`src/rtl/shift_unit.sv`:
```
// ---------------------------------------------------------------------------
// shift_unit
//
// Multi-cycle shift/rotate execute unit. A request is accepted in IDLE. The
// operand is then shifted by at most STEP positions per clock until the
// requested amount is used up. The result is held until the consumer takes
// it. The unit supports SLL, SRL, SRA, ROL and ROR. An illegal op code is
// returned unchanged with op_err set.
//
// Parameters
//   W     operand width (power of two, >= 2)
//   STEP  maximum positions shifted per clock (1 .. W-1)
//   SW    shift-amount width, derived as $clog2(W)
//
// Ports
//   clk        rising-edge clock
//   rst        asynchronous reset, active low
//   in_valid   request present
//   in_ready   unit can accept a request (IDLE only)
//   op         0=SLL 1=SRL 2=SRA 3=ROL 4=ROR, 5..7 illegal
//   a          operand
//   shamt      shift amount, 0 .. W-1
//   out_valid  result held and valid (DONE)
//   out_ready  consumer accepts the result
//   result     shifted / rotated value (0 while out_valid is low)
//   op_err     qualifies result: the request op was illegal
// ---------------------------------------------------------------------------
module shift_unit #(
  parameter  int W    = 32,
  parameter  int STEP = 4,
  localparam int SW   = $clog2(W)
) (
  input  logic          clk,
  input  logic          rst,
  input  logic          in_valid,
  output logic          in_ready,
  input  logic [2:0]    op,
  input  logic [W-1:0]  a,
  input  logic [SW-1:0] shamt,
  output logic          out_valid,
  input  logic          out_ready,
  output logic [W-1:0]  result,
  output logic          op_err
);

  typedef enum logic [1:0] {
    S_IDLE,
    S_SHIFT,
    S_DONE
  } state_e;

  typedef enum logic [2:0] {
    OP_SLL = 3'd0,
    OP_SRL = 3'd1,
    OP_SRA = 3'd2,
    OP_ROL = 3'd3,
    OP_ROR = 3'd4
  } op_e;

  localparam logic [SW-1:0] STEP_AMT = SW'(STEP);

  state_e        state_q, state_d;
  logic [W-1:0]  acc_q,   acc_d;
  logic [SW-1:0] rem_q,   rem_d;
  logic [2:0]    op_q,    op_d;
  logic          op_err_q, op_err_d;

  logic          in_op_illegal;
  logic [SW-1:0] step_amt;
  logic [SW-1:0] rem_next;
  logic [W-1:0]  acc_stepped;
  logic [2*W-1:0] acc_dbl;
  logic [2*W-1:0] rol_dbl;
  logic [2*W-1:0] ror_dbl;

  assign in_op_illegal = (op > 3'd4);

  // The last step takes only what is left, so a shift never overshoots.
  assign step_amt = (rem_q < STEP_AMT) ? rem_q : STEP_AMT;
  assign rem_next = rem_q - step_amt;

  // Rotates are taken from a doubled copy of acc. Bits that leave one end
  // then come back in from the other end. This avoids a (W - k) term that
  // would be out of range when k = 0.
  assign acc_dbl = {acc_q, acc_q};
  assign rol_dbl = acc_dbl << step_amt;
  assign ror_dbl = acc_dbl >> step_amt;

  // One step of the selected operation on the accumulator. SRA fills from
  // acc's own MSB on every step, so the sign stays in place across steps.
  always_comb begin
    // NOTE: every always_comb output gets a default first. Without it, some
    // path leaves the signal unassigned and a latch is inferred.
    acc_stepped = acc_q;
    case (op_q)
      OP_SLL:  acc_stepped = acc_q << step_amt;
      OP_SRL:  acc_stepped = acc_q >> step_amt;
      OP_SRA:  acc_stepped = $signed(acc_q) >>> step_amt;
      OP_ROL:  acc_stepped = rol_dbl[2*W-1:W];
      OP_ROR:  acc_stepped = ror_dbl[W-1:0];
      default: acc_stepped = acc_q;
    endcase
  end

  // State register and datapath flops.
  always_ff @(posedge clk or negedge rst) begin
    if (!rst) begin
      state_q  <= S_IDLE;
      acc_q    <= '0;
      rem_q    <= '0;
      op_q     <= '0;
      op_err_q <= 1'b0;
    end else begin
      // NOTE: sequential state is written with non-blocking assignments only.
      // All flops then sample the same pre-edge values, whatever the order
      // of the statements.
      state_q  <= state_d;
      acc_q    <= acc_d;
      rem_q    <= rem_d;
      op_q     <= op_d;
      op_err_q <= op_err_d;
    end
  end

  // Next-state logic.
  always_comb begin
    state_d = state_q;
    case (state_q)
      S_IDLE: begin
        if (in_valid) begin
          if (in_op_illegal || (shamt == '0)) state_d = S_DONE;
          else                                state_d = S_SHIFT;
        end
      end
      S_SHIFT: begin
        if (rem_next == '0) state_d = S_DONE;
      end
      S_DONE: begin
        if (out_ready) state_d = S_IDLE;
      end
      default: state_d = S_IDLE;
    endcase
  end

  // Datapath next values.
  always_comb begin
    acc_d    = acc_q;
    rem_d    = rem_q;
    op_d     = op_q;
    op_err_d = op_err_q;
    case (state_q)
      S_IDLE: begin
        if (in_valid) begin
          acc_d    = a;
          rem_d    = shamt;
          op_d     = op;
          op_err_d = in_op_illegal;
        end
      end
      S_SHIFT: begin
        acc_d = acc_stepped;
        rem_d = rem_next;
      end
      S_DONE: begin
        if (out_ready) op_err_d = 1'b0;
      end
      default: ;
    endcase
  end

  // Outputs. These are decoded from the state only, so none of them has a
  // combinational path from the inputs.
  always_comb begin
    in_ready  = (state_q == S_IDLE);
    out_valid = (state_q == S_DONE);
    result    = out_valid ? acc_q : '0;
    op_err    = op_err_q;
  end

endmodule

```
`config.mk`:
```
export PLATFORM = ihp-sg13g2
export DESIGN_NAME = shift_unit
export DESIGN_NICKNAME = d
export VERILOG_FILES = /design/src/rtl/shift_unit.sv
export SDC_FILE = /design/constraint.sdc
export NUM_CORES = 1
export LEC_CHECK = 0
export BUFFER_PORTS_ARGS = -buffer_cell sg13g2_buf_1
export CORE_MARGIN = 35
export CORE_UTILIZATION = 61
export DETAILED_ROUTE_END_ITERATION = 12
export PLACE_DENSITY = 0.95
export SLEW_MARGIN = 20
export SYNTH_ARGS = -nofsm -noshare
export SYNTH_HDL_FRONTEND = slang
export SYNTH_SLANG_ARGS = --single-unit
export TNS_END_PERCENT = 1
```
`constraint.sdc`:
```
create_clock -name clk -period 1.65 [get_ports clk]
set_input_delay 0.165 -clock clk [delete_from_list [all_inputs] [get_ports clk]]
set_output_delay 0.165 -clock clk [all_outputs]
set_load 0.02 [all_outputs]
```
After elaboration in Yosys (flattened, before gate mapping)
Cells that the tools add are included.
{"block": "classes", "n_lt_le_gt_ge": 2, "reduce_logical": 12, "mux": 15, "add_sub_neg": 1, "n_shift": 5, "eq_ne": 10}
{"op": "$pmux W32 S5", "n": 1}
{"op": "$mux W32", "n": 2}
{"op": "$pmux W32 S2", "n": 1}
{"op": "$shl A64 B5 Y64", "n": 1}
{"op": "$shr A64 B5 Y32", "n": 1}
{"op": "$shl A32 B5 Y32", "n": 1}
{"op": "$shr A32 B5 Y32", "n": 1}
{"op": "$sshr A32 B5 Y32", "n": 1}
{"op": "$logic_not A5 Y1", "n": 2}
{"op": "$mux W5", "n": 2}
{"op": "$pmux W5 S2", "n": 1}
{"op": "$reduce_and A3 Y1", "n": 3}
{"op": "$mux W2", "n": 4}
{"op": "$eq A3 B2 Y1 const B", "n": 2}
{"op": "$ne A6 B1 Y1 const B", "n": 1}
{"op": "$pmux W2 S3", "n": 1}
{"op": "$lt A5 B3 Y1 const B", "n": 1}
{"op": "$sub A5 B5 Y5", "n": 1}
{"op": "$ne A2 B2 Y1 const B", "n": 2}
{"op": "$reduce_and A2 Y1", "n": 2}
{"op": "$reduce_bool A2 Y1", "n": 2}
{"op": "$eq A3 B1 Y1 const B", "n": 1}
{"op": "$eq A3 B3 Y1 const B", "n": 1}
{"op": "$gt A3 B3 Y1 const B", "n": 1}
{"op": "8 further kinds", "n": 9}
{"block": "totals", "word_cells": 50, "input_bits": 44, "reg_bits": 43}

Longest topological paths before layout
Gate-level depths: netlist of the first run.
{"block": "logic_depth", "ltp_word": 6, "ltp_mapped": 10, "mapped_depth_nobuf": 6}

Worst setup path after synthesis of the first run
No wires, ideal clock.
{"block": "synth_path", "kind": "flip-flop to flip-flop", "startpoint": "register rem_q[2]", "endpoint": "register acc_q[30]", "stages_incl_launch_ff": 9, "setup_ns": 0.128, "setup_slack_ns": 0.448, "arrival_time_ns": 1.074, "path_buffers": 2, "path_cell_list": "dfrbpq_1 > buf_4 > or3_1 > buf_2 > nor3_2 > mux2_1 > a221oi_1 > and2_1 > a22oi_1"}
{"block": "synth_via", "elab_chain_cells": 5}
{"item": "start, declared", "line": "64", "source": "logic [SW-1:0] rem_q, rem_d;"}
{"item": "start signal, assigned", "line": "119", "source": "rem_q <= rem_d;"}
{"item": "$lt A5 B3 Y1", "line": "79", "source": "assign step_amt = (rem_q < STEP_AMT) ? rem_q : STEP_AMT;"}
{"item": "$mux W5 *", "line": "79"}
{"item": "$shr A64 B5 Y32, or another cell as far along", "line": "87", "source": "assign ror_dbl = acc_dbl >> step_amt;"}
{"item": "$pmux W32 S5 *", "line": "95", "source": "case (op_q)"}
{"item": "$pmux W32 S2 *", "line": "151", "source": "case (state_q)"}
{"item": "end signal, assigned", "line": "109", "source": "acc_q <= '0;"}
{"item": "end signal, assigned", "line": "118", "source": "acc_q <= acc_d;"}
{"item": "end, declared", "line": "63", "source": "logic [W-1:0] acc_q, acc_d;"}
Every way passes the cells marked *; elsewhere a longest branch is shown, timed or not.
A chain may end at the register's enable or synchronous reset.

Worst setup path after layout of the first run
{"block": "layout_path", "startpoint": "register op_q[0]", "endpoint": "register acc_q[13]"}
{"block": "layout_via", "elab_chain_cells": 3}
{"item": "start, declared", "line": "65", "source": "logic [2:0] op_q, op_d;"}
{"item": "start signal, assigned", "line": "120", "source": "op_q <= op_d;"}
{"item": "$eq A3 B3 Y1, or another cell as far along", "line": "95"}
{"item": "$pmux W32 S5 or $ne A6 B1 Y1 (tied branches)"}
{"item": "$pmux W32 S2 or $reduce_and A3 Y1 (tied branches)"}
Parallel ways exist; a longest one is shown, timed or not.

==> impl_metrics.yaml, run 1 <==
synth:
  seq_area_frac_synth_pct: 22.70
  ys_seq_elements: 43
  syn-num-nets: 706
  synth_cells: 662
  ys.flop_type: "dfrbpq_1"
  syn-cell-area_um2: 9281
  synth_cell_types: 34
  yosys_warnings: 1
  syn_avg_cell_area_um2: 14.02
cts:
  ctsHoldBuffers: 0
  clk_latency_ns: 0.24
  clk_pin_slew_worst_paths_ns: 0.05
  cts_tree: "done"
  h-tree-depth: 3
  cts_root_buffer: "buf_4"
  post_cts_resized: 0
  numCtsBuffers: 9
  cts_setup_buffers: 0
  cts.sinks: 43
  clockBufferDepth: 2
die:
  taps: 0
  start_util_pct: 64.45
  die_h_um: 193.3
  core_um2: 14400
  die-area_um2: 37380
  dieWidth_um: 193.3
  rows: 31
  ios: 79
worst_setup_path:
  path_max_fanout: 8
  path_cells: "xor2_1 > o21ai_1 > buf_2 > buf_1 > nand3b_1 > nand4_1 > nand3_1"
  critPathKind: "flip-flop to flip-flop"
  max_stage_delay_ns: 0.40
  cp-end-kind: "flip-flop"
  crit_path_start_kind: "flip-flop"
  worst-path-buf-inv: 2
  path_delay_family: "compound AO/OA/AOI/OAI gates"
  cp.required_ns: 1.76
  worst_path_max_delay_cell: "o21ai_1"
  crit_arrival_ns: 1.69
sta:
  drv_slew: 0
  fin_crit_ns: 1.583
  fmax_mhz: 631.6
  fin_ws_ns: 0.06665
  hold_violations: 0
  slew_headroom_pct: 81.78
  tightest_slew_ns: 0.4569
  setup_violations: 0
  drv_fanout: 0
  clock_skew_ns: 0.01018
  rsz0062_at_grt: "true"
  holdWs_ns: 0.09151
  fin_crit_sh_pct: 95.96
power:
  internal-power_w: 0.005424
  pwr-share-clk_pct: 4.7
  max-vdd-ir-drop_mv: 20.24
  combPwrFrac_pct: 69.2
  fin_total_pwr_w: 0.01007
  p_sw_w: 0.004649
  power_density_nw_per_um2: 982.2
  swShare_pct: 46.15
  p_leak_nw: 333.0
  seq_power_share_pct: 26.1
grt:
  overflow: 0
  grt_pass1_vias: 5575
  grt_pass1_wl_mm: 40.61
  antenna_found_initial: 0
  grt_use_total_pct: 9.413
  grt_max_degree: 9
detailed_routing:
  dr.pass1.iters: 5
  drc_errors: 0
  dr_wl_metal4_mm: 3.876
  drt-total-wl_mm: 26.92
  wl_metal2_mm: 12.17
  wl_metal3_mm: 10.66
  first_iter_violations: 648
  antenna_left: 0
  routedWlPerCell_um: 33.57
  vias_per_cell: 7.832
  vias: 6281
place:
  place_ws_ns: 0.04214
  place_hpwl_mm: 21.67
  place_congestion: 0.5291
  portBuffers: 78
flow_run:
  cap_violations: 0
final_layout:
  n_antenna_cell: 0
  syn2layout_area_growth_pct: 10.52
  fin_util_pct: 71.23
  layout-drive-gt1-share_pct: 5.985
  nets: 843
status:
  status: "completed"
worst_hold_path:
  hold_path.class: "input pin to flip-flop"
## layout by cell type (no fill, tap or decap), types with 14 or more instances in the layout
master / instances
mux2_1: 41
buf_1: 192
nor3_1: 14
nand2_1: 80
inv_1: 20
and2_1: 42
nand3_1: 26
a22oi_1: 37
mux4_1: 34
buf_2: 18
nand2b_1: 16
dfrbpq_1: 43
a221oi_1: 21
nor2_1: 35
o21ai_1: 64
a21oi_1: 39
## final cells by class
| type | instances | area (um2) |
|---|---|---|
| multi-input combinational | 509 | 6138 |
| fill | 619 | 4142 |
| sequential | 43 | 2107 |
| timing repair buffer | 220 | 1765 |
| clock buffer | 9 | 130.6 |
| inverter | 16 | 88.91 |
| clock inverter | 5 | 27.22 |
## through the flow
| step | setup TNS [ns] | std cells | instance area, um2 |
|---|---|---|---|
| floorplan | 0 | 662 | 9281 |
| CTS | 0 | 802 | 10220 |
| finish | 0 | 802 | 10260 |
| global placement | 0 | 788 | 10060 |
| global route | -0.001250 | 802 | 10260 |
| detailed placement | 0 | 788 | 10060 |
## layer usage
metal | share of wire, % | vias to the layer above | GRT usage (%)
Metal1 | - | 2731 | -
Metal4 | 14 | 35 | 1.203
Metal5 | 0.80 | - | 0
Metal2 | 45 | 2855 | 24.74
Metal3 | 40 | 660 | 13.09
## final timing paths
path | from | end | slack, ns | cells after the start
max reg2reg | op_q[0]$_DFFE_PN0P_ | acc_q[13]$_DFFE_PN0P_ | 0.07 | 7
max | op_q[0]$_DFFE_PN0P_ | acc_q[13]$_DFFE_PN0P_ | 0.07 | 7
min in group asynchronous | rst | acc_q[23]$_DFFE_PN0P_ | 0.26 | 1
max in group asynchronous | rst | acc_q[5]$_DFFE_PN0P_ | 0.98 | 3
min | out_ready | state_q[1]$_DFFE_PN0P_ | 0.09 | 2
min reg2reg | op_err$_DFFE_PN0P_ | op_err$_DFFE_PN0P_ | 0.32 | 2
## registers in the layout, indices dropped and copies added, names as in the netlist
name	flops
acc_q	32
rem_q	5
op_q	3
state_q	2
op_err	1
## power by group through the flow
| stage | Clock (W) | Sequential [W] | Combinational, W |
|---|---|---|---|
| floorplan | 0 | 0.00227 | 0.00533 |
| global placement | 0 | 0.00259 | 0.00631 |
| detailed placement | 0 | 0.00262 | 0.00667 |
| CTS | 0.000478 | 0.00261 | 0.00673 |
| global route | 0.000514 | 0.00269 | 0.00740 |
| finish | 0.000474 | 0.00263 | 0.00697 |
## kinds of logic after synthesis
| group | Yosys count | share of synthesized area [%] |
|---|---|---|
| XOR/XNOR | 2 | 0.3129 |
| buffers and inverters | 110 | 11.36 |
| flip-flops | 43 | 22.70 |
| AO/OA/AOI/OAI | 169 | 18.74 |
| multiplexers | 76 | 22.17 |
| AND/OR/NAND/NOR | 262 | 24.72 |
## cell usage after synthesis, types with 9 or more instances
| master | instances | area, um2 |
|---|---|---|
| nor2b_1 | 12 | 108.9 |
| a221oi_1 | 21 | 304.8 |
| and2_1 | 42 | 381.0 |
| o21ai_1 | 64 | 580.6 |
| mux2_1 | 42 | 762.0 |
| inv_1 | 15 | 81.65 |
| nand2_1 | 80 | 580.6 |
| buf_1 | 47 | 341.1 |
| dfrbpq_1 | 43 | 2107 |
| nor3_1 | 14 | 127.0 |
| nand3b_1 | 9 | 114.3 |
| a21oi_1 | 40 | 362.9 |
| buf_2 | 28 | 254.0 |
| nand3_1 | 26 | 235.9 |
| nand2b_1 | 16 | 145.2 |
| nor2_1 | 35 | 254.0 |
| mux4_1 | 34 | 1295 |
| buf_4 | 11 | 159.7 |
| a22oi_1 | 37 | 401.4 |
Power figures use the tool's default switching activity.
==> inputs of run 2 (changes only) <==
--- a/config.mk
+++ b/config.mk
@@ -7,9 +7,9 @@
 export LEC_CHECK = 0
 export BUFFER_PORTS_ARGS = -buffer_cell sg13g2_buf_1
 export CORE_MARGIN = 35
-export CORE_UTILIZATION = 61
+export CORE_UTILIZATION = 26
 export DETAILED_ROUTE_END_ITERATION = 12
-export PLACE_DENSITY = 0.95
+export PLACE_DENSITY = 0.52
 export SLEW_MARGIN = 20
 export SYNTH_ARGS = -nofsm -noshare
 export SYNTH_HDL_FRONTEND = slang
==> run 2 against run 1 <==
Against the previous run:
- non-clock buffer count decreased by 1
- register-to-register slack gained 0.08 ns
- maximum frequency up 5.4%
- global-route usage shrank 3.8 points
- utilization down 42 points
- critical endpoint is now acc_q[29]$_DFFE_PN0P_
==> impl_metrics.yaml, run 2 (synthesis results as in run 1) <==
cts:
  numCtsBuffers: 9
  clk_latency_ns: 0.19
  cts_tree: "done"
  h-tree-depth: 3
  cts_setup_buffers: 0
  clk_pin_slew_worst_paths_ns: 0.03
  cts_root_buffer: "buf_8"
  cts.sinks: 43
  clockBufferDepth: 2
sta:
  fin_setup_tns_ns: 0
  hold_violations: 0
  fmax_mhz: 665.4
  fin_crit_ns: 1.503
  drv_slew: 0
  slew_headroom_pct: 87.34
  tightest_slew_ns: 0.3174
  rsz0062_at_grt: "false"
  clock_skew_ns: 0.008057
  fin_crit_sh_pct: 91.08
  setup_violations: 0
  drv_fanout: 0
final_layout:
  n_antenna_cell: 0
  final_common_cell: "buf_1"
  layout-drive-gt1-share_pct: 5.993
  final_cell_area_um2: 10320
  regMostFlops: "acc_q"
  syn2layout_area_growth_pct: 11.16
  nets: 842
  final.fill_count: 2445
  fin_util_pct: 29.53
  largestRegisters: "acc_q x32, rem_q x5, op_q x3"
  largest_register_ffs: 32
  regArea_um2: 2107
  layout_common_cells: "buf_1 (189), nand2_1 (80), o21ai_1 (64)"
  multiInputGateArea_um2: 6124
worst_hold_path:
  hold_path.class: "input pin to flip-flop"
worst_setup_path:
  crit_top_cell: "buf_1"
  max_stage_delay_ns: 0.24
  critPathKind: "flip-flop to flip-flop"
  worst_path_max_delay_cell: "dfrbpq_1"
  cp.required_ns: 1.70
  worst-path-buf-inv: 2
  path_max_fanout: 8
  crit_path_start_kind: "flip-flop"
  cp-end-kind: "flip-flop"
  crit_arrival_ns: 1.55
  path_cells: "or3_1 > buf_1 > buf_1 > nor2_1 > o21ai_1 > nor4_1 > a221oi_1"
  path_delay_family: "simple AND/OR/NAND/NOR gates"
grt:
  grt_use_total_pct: 5.567
  grt_max_degree: 9
  overflow: 0
  grt_pass1_wl_mm: 42.03
  grt_pass1_vias: 5694
  antenna_found_initial: 0
die:
  dieWidth_um: 258.9
  core_um2: 34940
  ios: 79
  taps: 0
  die_h_um: 258.9
  start_util_pct: 26.56
  die-area_um2: 67040
  rows: 49
place:
  portBuffers: 78
  place_hpwl_mm: 23.08
  place_area_um2: 10070
  place_congestion: 0.5147
power:
  pwr-share-clk_pct: 7.3
  swShare_pct: 44.71
  power_density_nw_per_um2: 982.2
  p_sw_w: 0.004531
  internal-power_w: 0.005601
  seq_power_share_pct: 26.2
  p_leak_nw: 1569
  max-vdd-ir-drop_mv: 12.68
  combPwrFrac_pct: 66.5
  fin_total_pwr_w: 0.01013
detailed_routing:
  vias: 5457
  dr.pass1.iters: 5
  antenna_left: 0
  routedWlPerCell_um: 35.38
  drc_errors: 0
  first_iter_violations: 308
  drt-total-wl_mm: 28.34
  vias_per_cell: 6.813
flow_run:
  cap_violations: 0
status:
  status: "completed"
==> run 2: changes by cell type in the layout (fill, tap and decap cells not counted), sizes merged <==
| cell | delta |
|---|---|
| buf | -1 |
==> run 2: metrics by stage <==
stage                     hold WS, ns  cells  worst slack [ns]
after detailed placement       0.2969    787            0.1681
after CTS                      0.1434    801           0.04000
after global routing           0.1450    801           0.03133
final                          0.1505    801            0.1472
after floorplan                0.2465    662            0.4484
after global placement         0.2897    787            0.1823
==> run 2: final timing paths <==
check | cells after the start | endpoint | slack [ns] | from
min in group asynchronous | 1 | acc_q[5]$_DFFE_PN0P_ | 0.33 | rst
setup / recovery | 7 | acc_q[29]$_DFFE_PN0P_ | 0.15 | rem_q[2]$_DFFE_PN0P_
max in group asynchronous | 3 | acc_q[16]$_DFFE_PN0P_ | 0.90 | rst
hold reg to reg | 1 | state_q[0]$_DFFE_PN0P_ | 0.30 | state_q[1]$_DFFE_PN0P_
hold / removal | 2 | state_q[1]$_DFFE_PN0P_ | 0.15 | out_ready
setup reg to reg | 7 | acc_q[29]$_DFFE_PN0P_ | 0.15 | rem_q[2]$_DFFE_PN0P_
==> run 2: power by group through the flow <==
| stage | clock network (W) | registers, W | logic [W] |
|---|---|---|---|
| floorplan | 0 | 0.00227 | 0.00533 |
| global placement | 0 | 0.00266 | 0.00671 |
| detailed placement | 0 | 0.00267 | 0.00670 |
| CTS | 0.000744 | 0.00265 | 0.00673 |
| global route | 0.000797 | 0.00272 | 0.00739 |
| finish | 0.000735 | 0.00266 | 0.00674 |
==> run 2: repair_timing <==
action	in CTS	in global routing
hold buffers	0	0
gates resized for setup	0	1
endpoints found under the setup margin	0	8
==> run 2: area by class of cell <==
class / count / share of cell area [%]
timing repair buffer: 219 / 17.04
sequential: 43 / 20.42
clock buffer: 9 / 2.058
multi-input combinational: 509 / 59.36
inverter: 16 / 0.8618
clock inverter: 5 / 0.2638
==> run 2: layer usage <==
metal / routed length (um) / vias to the layer above / global-route usage (%)
Metal3: 13460 / 139 / 9.410
Metal5: 38 / - / 0
Metal1: - / 2728 / -
Metal4: 888 / 4 / 0.07741
Metal2: 13950 / 2586 / 13.14
==> inputs of run 3 (changes only) <==
--- a/config.mk
+++ b/config.mk
@@ -10,6 +10,7 @@
 export CORE_UTILIZATION = 26
 export DETAILED_ROUTE_END_ITERATION = 12
 export PLACE_DENSITY = 0.52
+export RECOVER_POWER = 100
 export SLEW_MARGIN = 20
 export SYNTH_ARGS = -nofsm -noshare
 export SYNTH_HDL_FRONTEND = slang
==> run 3 against run 2 <==
Against the previous run:
- utilization is 0.078 points lower
- critical path depth is 1 higher
- global-route usage stayed put
- critical path type unchanged
- clock-buffer cell count stayed put
- power is 0.25% lower
- non-clock buffer count stayed put
==> impl_metrics.yaml, run 3 (synthesis results as in run 1) <==
worst_setup_path:
  crit_arrival_ns: 1.56
  path_max_fanout: 8
  cp-end-kind: "flip-flop"
  crit_start: "op_q[0]$_DFFE_PN0P_"
  ff2ff_path_depth: 8
  crit_path_start_kind: "flip-flop"
  r2r-end: "acc_q[3]$_DFFE_PN0P_"
  crit_end: "acc_q[3]$_DFFE_PN0P_"
  critPathKind: "flip-flop to flip-flop"
  cp.required_ns: 1.71
  r2r-start: "op_q[0]$_DFFE_PN0P_"
  rrSetupSlack_ns: 0.15
cts:
  ctsHoldBuffers: 0
  cts.sinks: 43
  clk_latency_ns: 0.19
  cts_root_buffer: "buf_8"
  clk_pin_slew_worst_paths_ns: 0.04
  h-tree-depth: 3
  cts_tree: "done"
  clockBufferDepth: 2
  numCtsBuffers: 9
power:
  max-vdd-ir-drop_mv: 12.63
  internal-power_w: 0.005578
  combPwrFrac_pct: 66.4
  seq_power_share_pct: 26.3
  p_sw_w: 0.004528
  swShare_pct: 44.80
  p_leak_nw: 1570
  pwr-share-clk_pct: 7.3
  power_density_nw_per_um2: 982.3
grt:
  grt_use_total_pct: 5.567
  grt_pass1_vias: 5694
  overflow: 0
  grt_pass1_wl_mm: 42.03
  grt_max_degree: 9
  antenna_found_initial: 0
detailed_routing:
  vias_per_cell: 6.868
  antenna_left: 0
  vias: 5501
  routedWlPerCell_um: 35.41
  drt-total-wl_mm: 28.37
  drc_errors: 0
  dr.pass1.iters: 5
  first_iter_violations: 297
sta:
  fin_ws_ns: 0.1457
  holdWs_ns: 0.1503
  drv_slew: 0
  fin_crit_sh_pct: 91.17
  drv_fanout: 0
  fin_crit_ns: 1.504
  hold_violations: 0
  slew_headroom_pct: 87.43
  setup_violations: 0
  clock_skew_ns: 0.007915
  rsz0062_at_grt: "false"
  fmax_mhz: 664.7
  tightest_slew_ns: 0.3151
  fin_setup_tns_ns: 0
status:
  status: "completed"
die:
  die_h_um: 258.9
  taps: 0
  core_um2: 34940
  start_util_pct: 26.56
  rows: 49
  die-area_um2: 67040
  ios: 79
  dieWidth_um: 258.9
final_layout:
  syn2layout_area_growth_pct: 10.87
  n_antenna_cell: 0
  regMostFlops: "acc_q"
  layout_common_cells: "buf_1 (195), nand2_1 (80), o21ai_1 (64)"
  layout-drive-gt1-share_pct: 5.119
  largest_register_ffs: 32
  nets: 842
  final_common_cell: "buf_1"
  largestRegisters: "acc_q x32, rem_q x5, op_q x3"
place:
  portBuffers: 78
  place_ws_ns: 0.1681
  place_hpwl_mm: 23.08
  place_congestion: 0.5147
worst_hold_path:
  hold_path.class: "input pin to flip-flop"
flow_run:
  cap_violations: 0
[run 3: cell types whose count changed in the layout (fill, tap and decap cells not counted)]
cell / change
buf_1: +6
buf_2: -5
buf_4: -1
nor4_1: +1
nor4_2: -1
[run 3: final cells by class]
cell class                 instances  area, um2
clock buffer                       9      212.3
clock inverter                     5      27.22
fill                            2446      24650
inverter                          16      88.91
multi-input combinational        509       6113
sequential                        43       2107
timing repair buffer             219       1742
[run 3: critical path, stage by stage (launching register included)]
cell and delay, ns:
dfrbpq_1 0.27, xor2_1 0.20, mux2_1 0.17, buf_2 0.16, buf_1 0.18, nand2_1 0.10, nand3_1 0.06, a22oi_1 0.11
nor3_1 0.12
[run 3: worst min-delay path by stage]
stage	end	startpoint	depth (start not counted)	slack, ns
2_1_floorplan	state_q[1]$_DFFE_PN0P_	out_ready	1	0.25
3_3_place_gp	state_q[0]$_DFFE_PN0P_	state_q[1]$_DFFE_PN0P_	1	0.29
3_5_place_dp	state_q[0]$_DFFE_PN0P_	state_q[1]$_DFFE_PN0P_	1	0.30
4_1_cts	state_q[1]$_DFFE_PN0P_	out_ready	2	0.14
5_1_grt	state_q[1]$_DFFE_PN0P_	out_ready	2	0.14
6_report	state_q[1]$_DFFE_PN0P_	out_ready	2	0.15
[run 3: layer usage]
layer	up-vias	GRT usage [%]	wire length [um]
Metal1	2724	-	-
Metal2	2609	13.14	13800
Metal3	163	9.410	13430
Metal4	5	0.07741	1114
Metal5	-	0	17
[run 3: power groups by stage]
stage	combinational, W	sequential [W]	clock (W)
floorplan	0.00533	0.00227	0
global placement	0.00671	0.00266	0
detailed placement	0.00670	0.00267	0
CTS	0.00673	0.00265	0.000744
global route	0.00737	0.00272	0.000797
finish	0.00671	0.00266	0.000738
[run 3: through the flow]
stage               util (%)  instance area (um2)  std cells  power (W)
global placement       28.83                10070        787   0.009368
floorplan                  -                 9281        662   0.007597
detailed placement     28.83                10070        787   0.009361
CTS                    29.52                10310        801    0.01013
global route           29.45                10290        801    0.01089
finish                 29.45                10290        801    0.01011
[run 3: what timing repair did]
action / CTS / global route
endpoints found under the setup margin: 0 / 8
setup buffers: 0 / 0
gates resized for setup: 0 / 1
endpoints found under the hold margin: 0 / 0
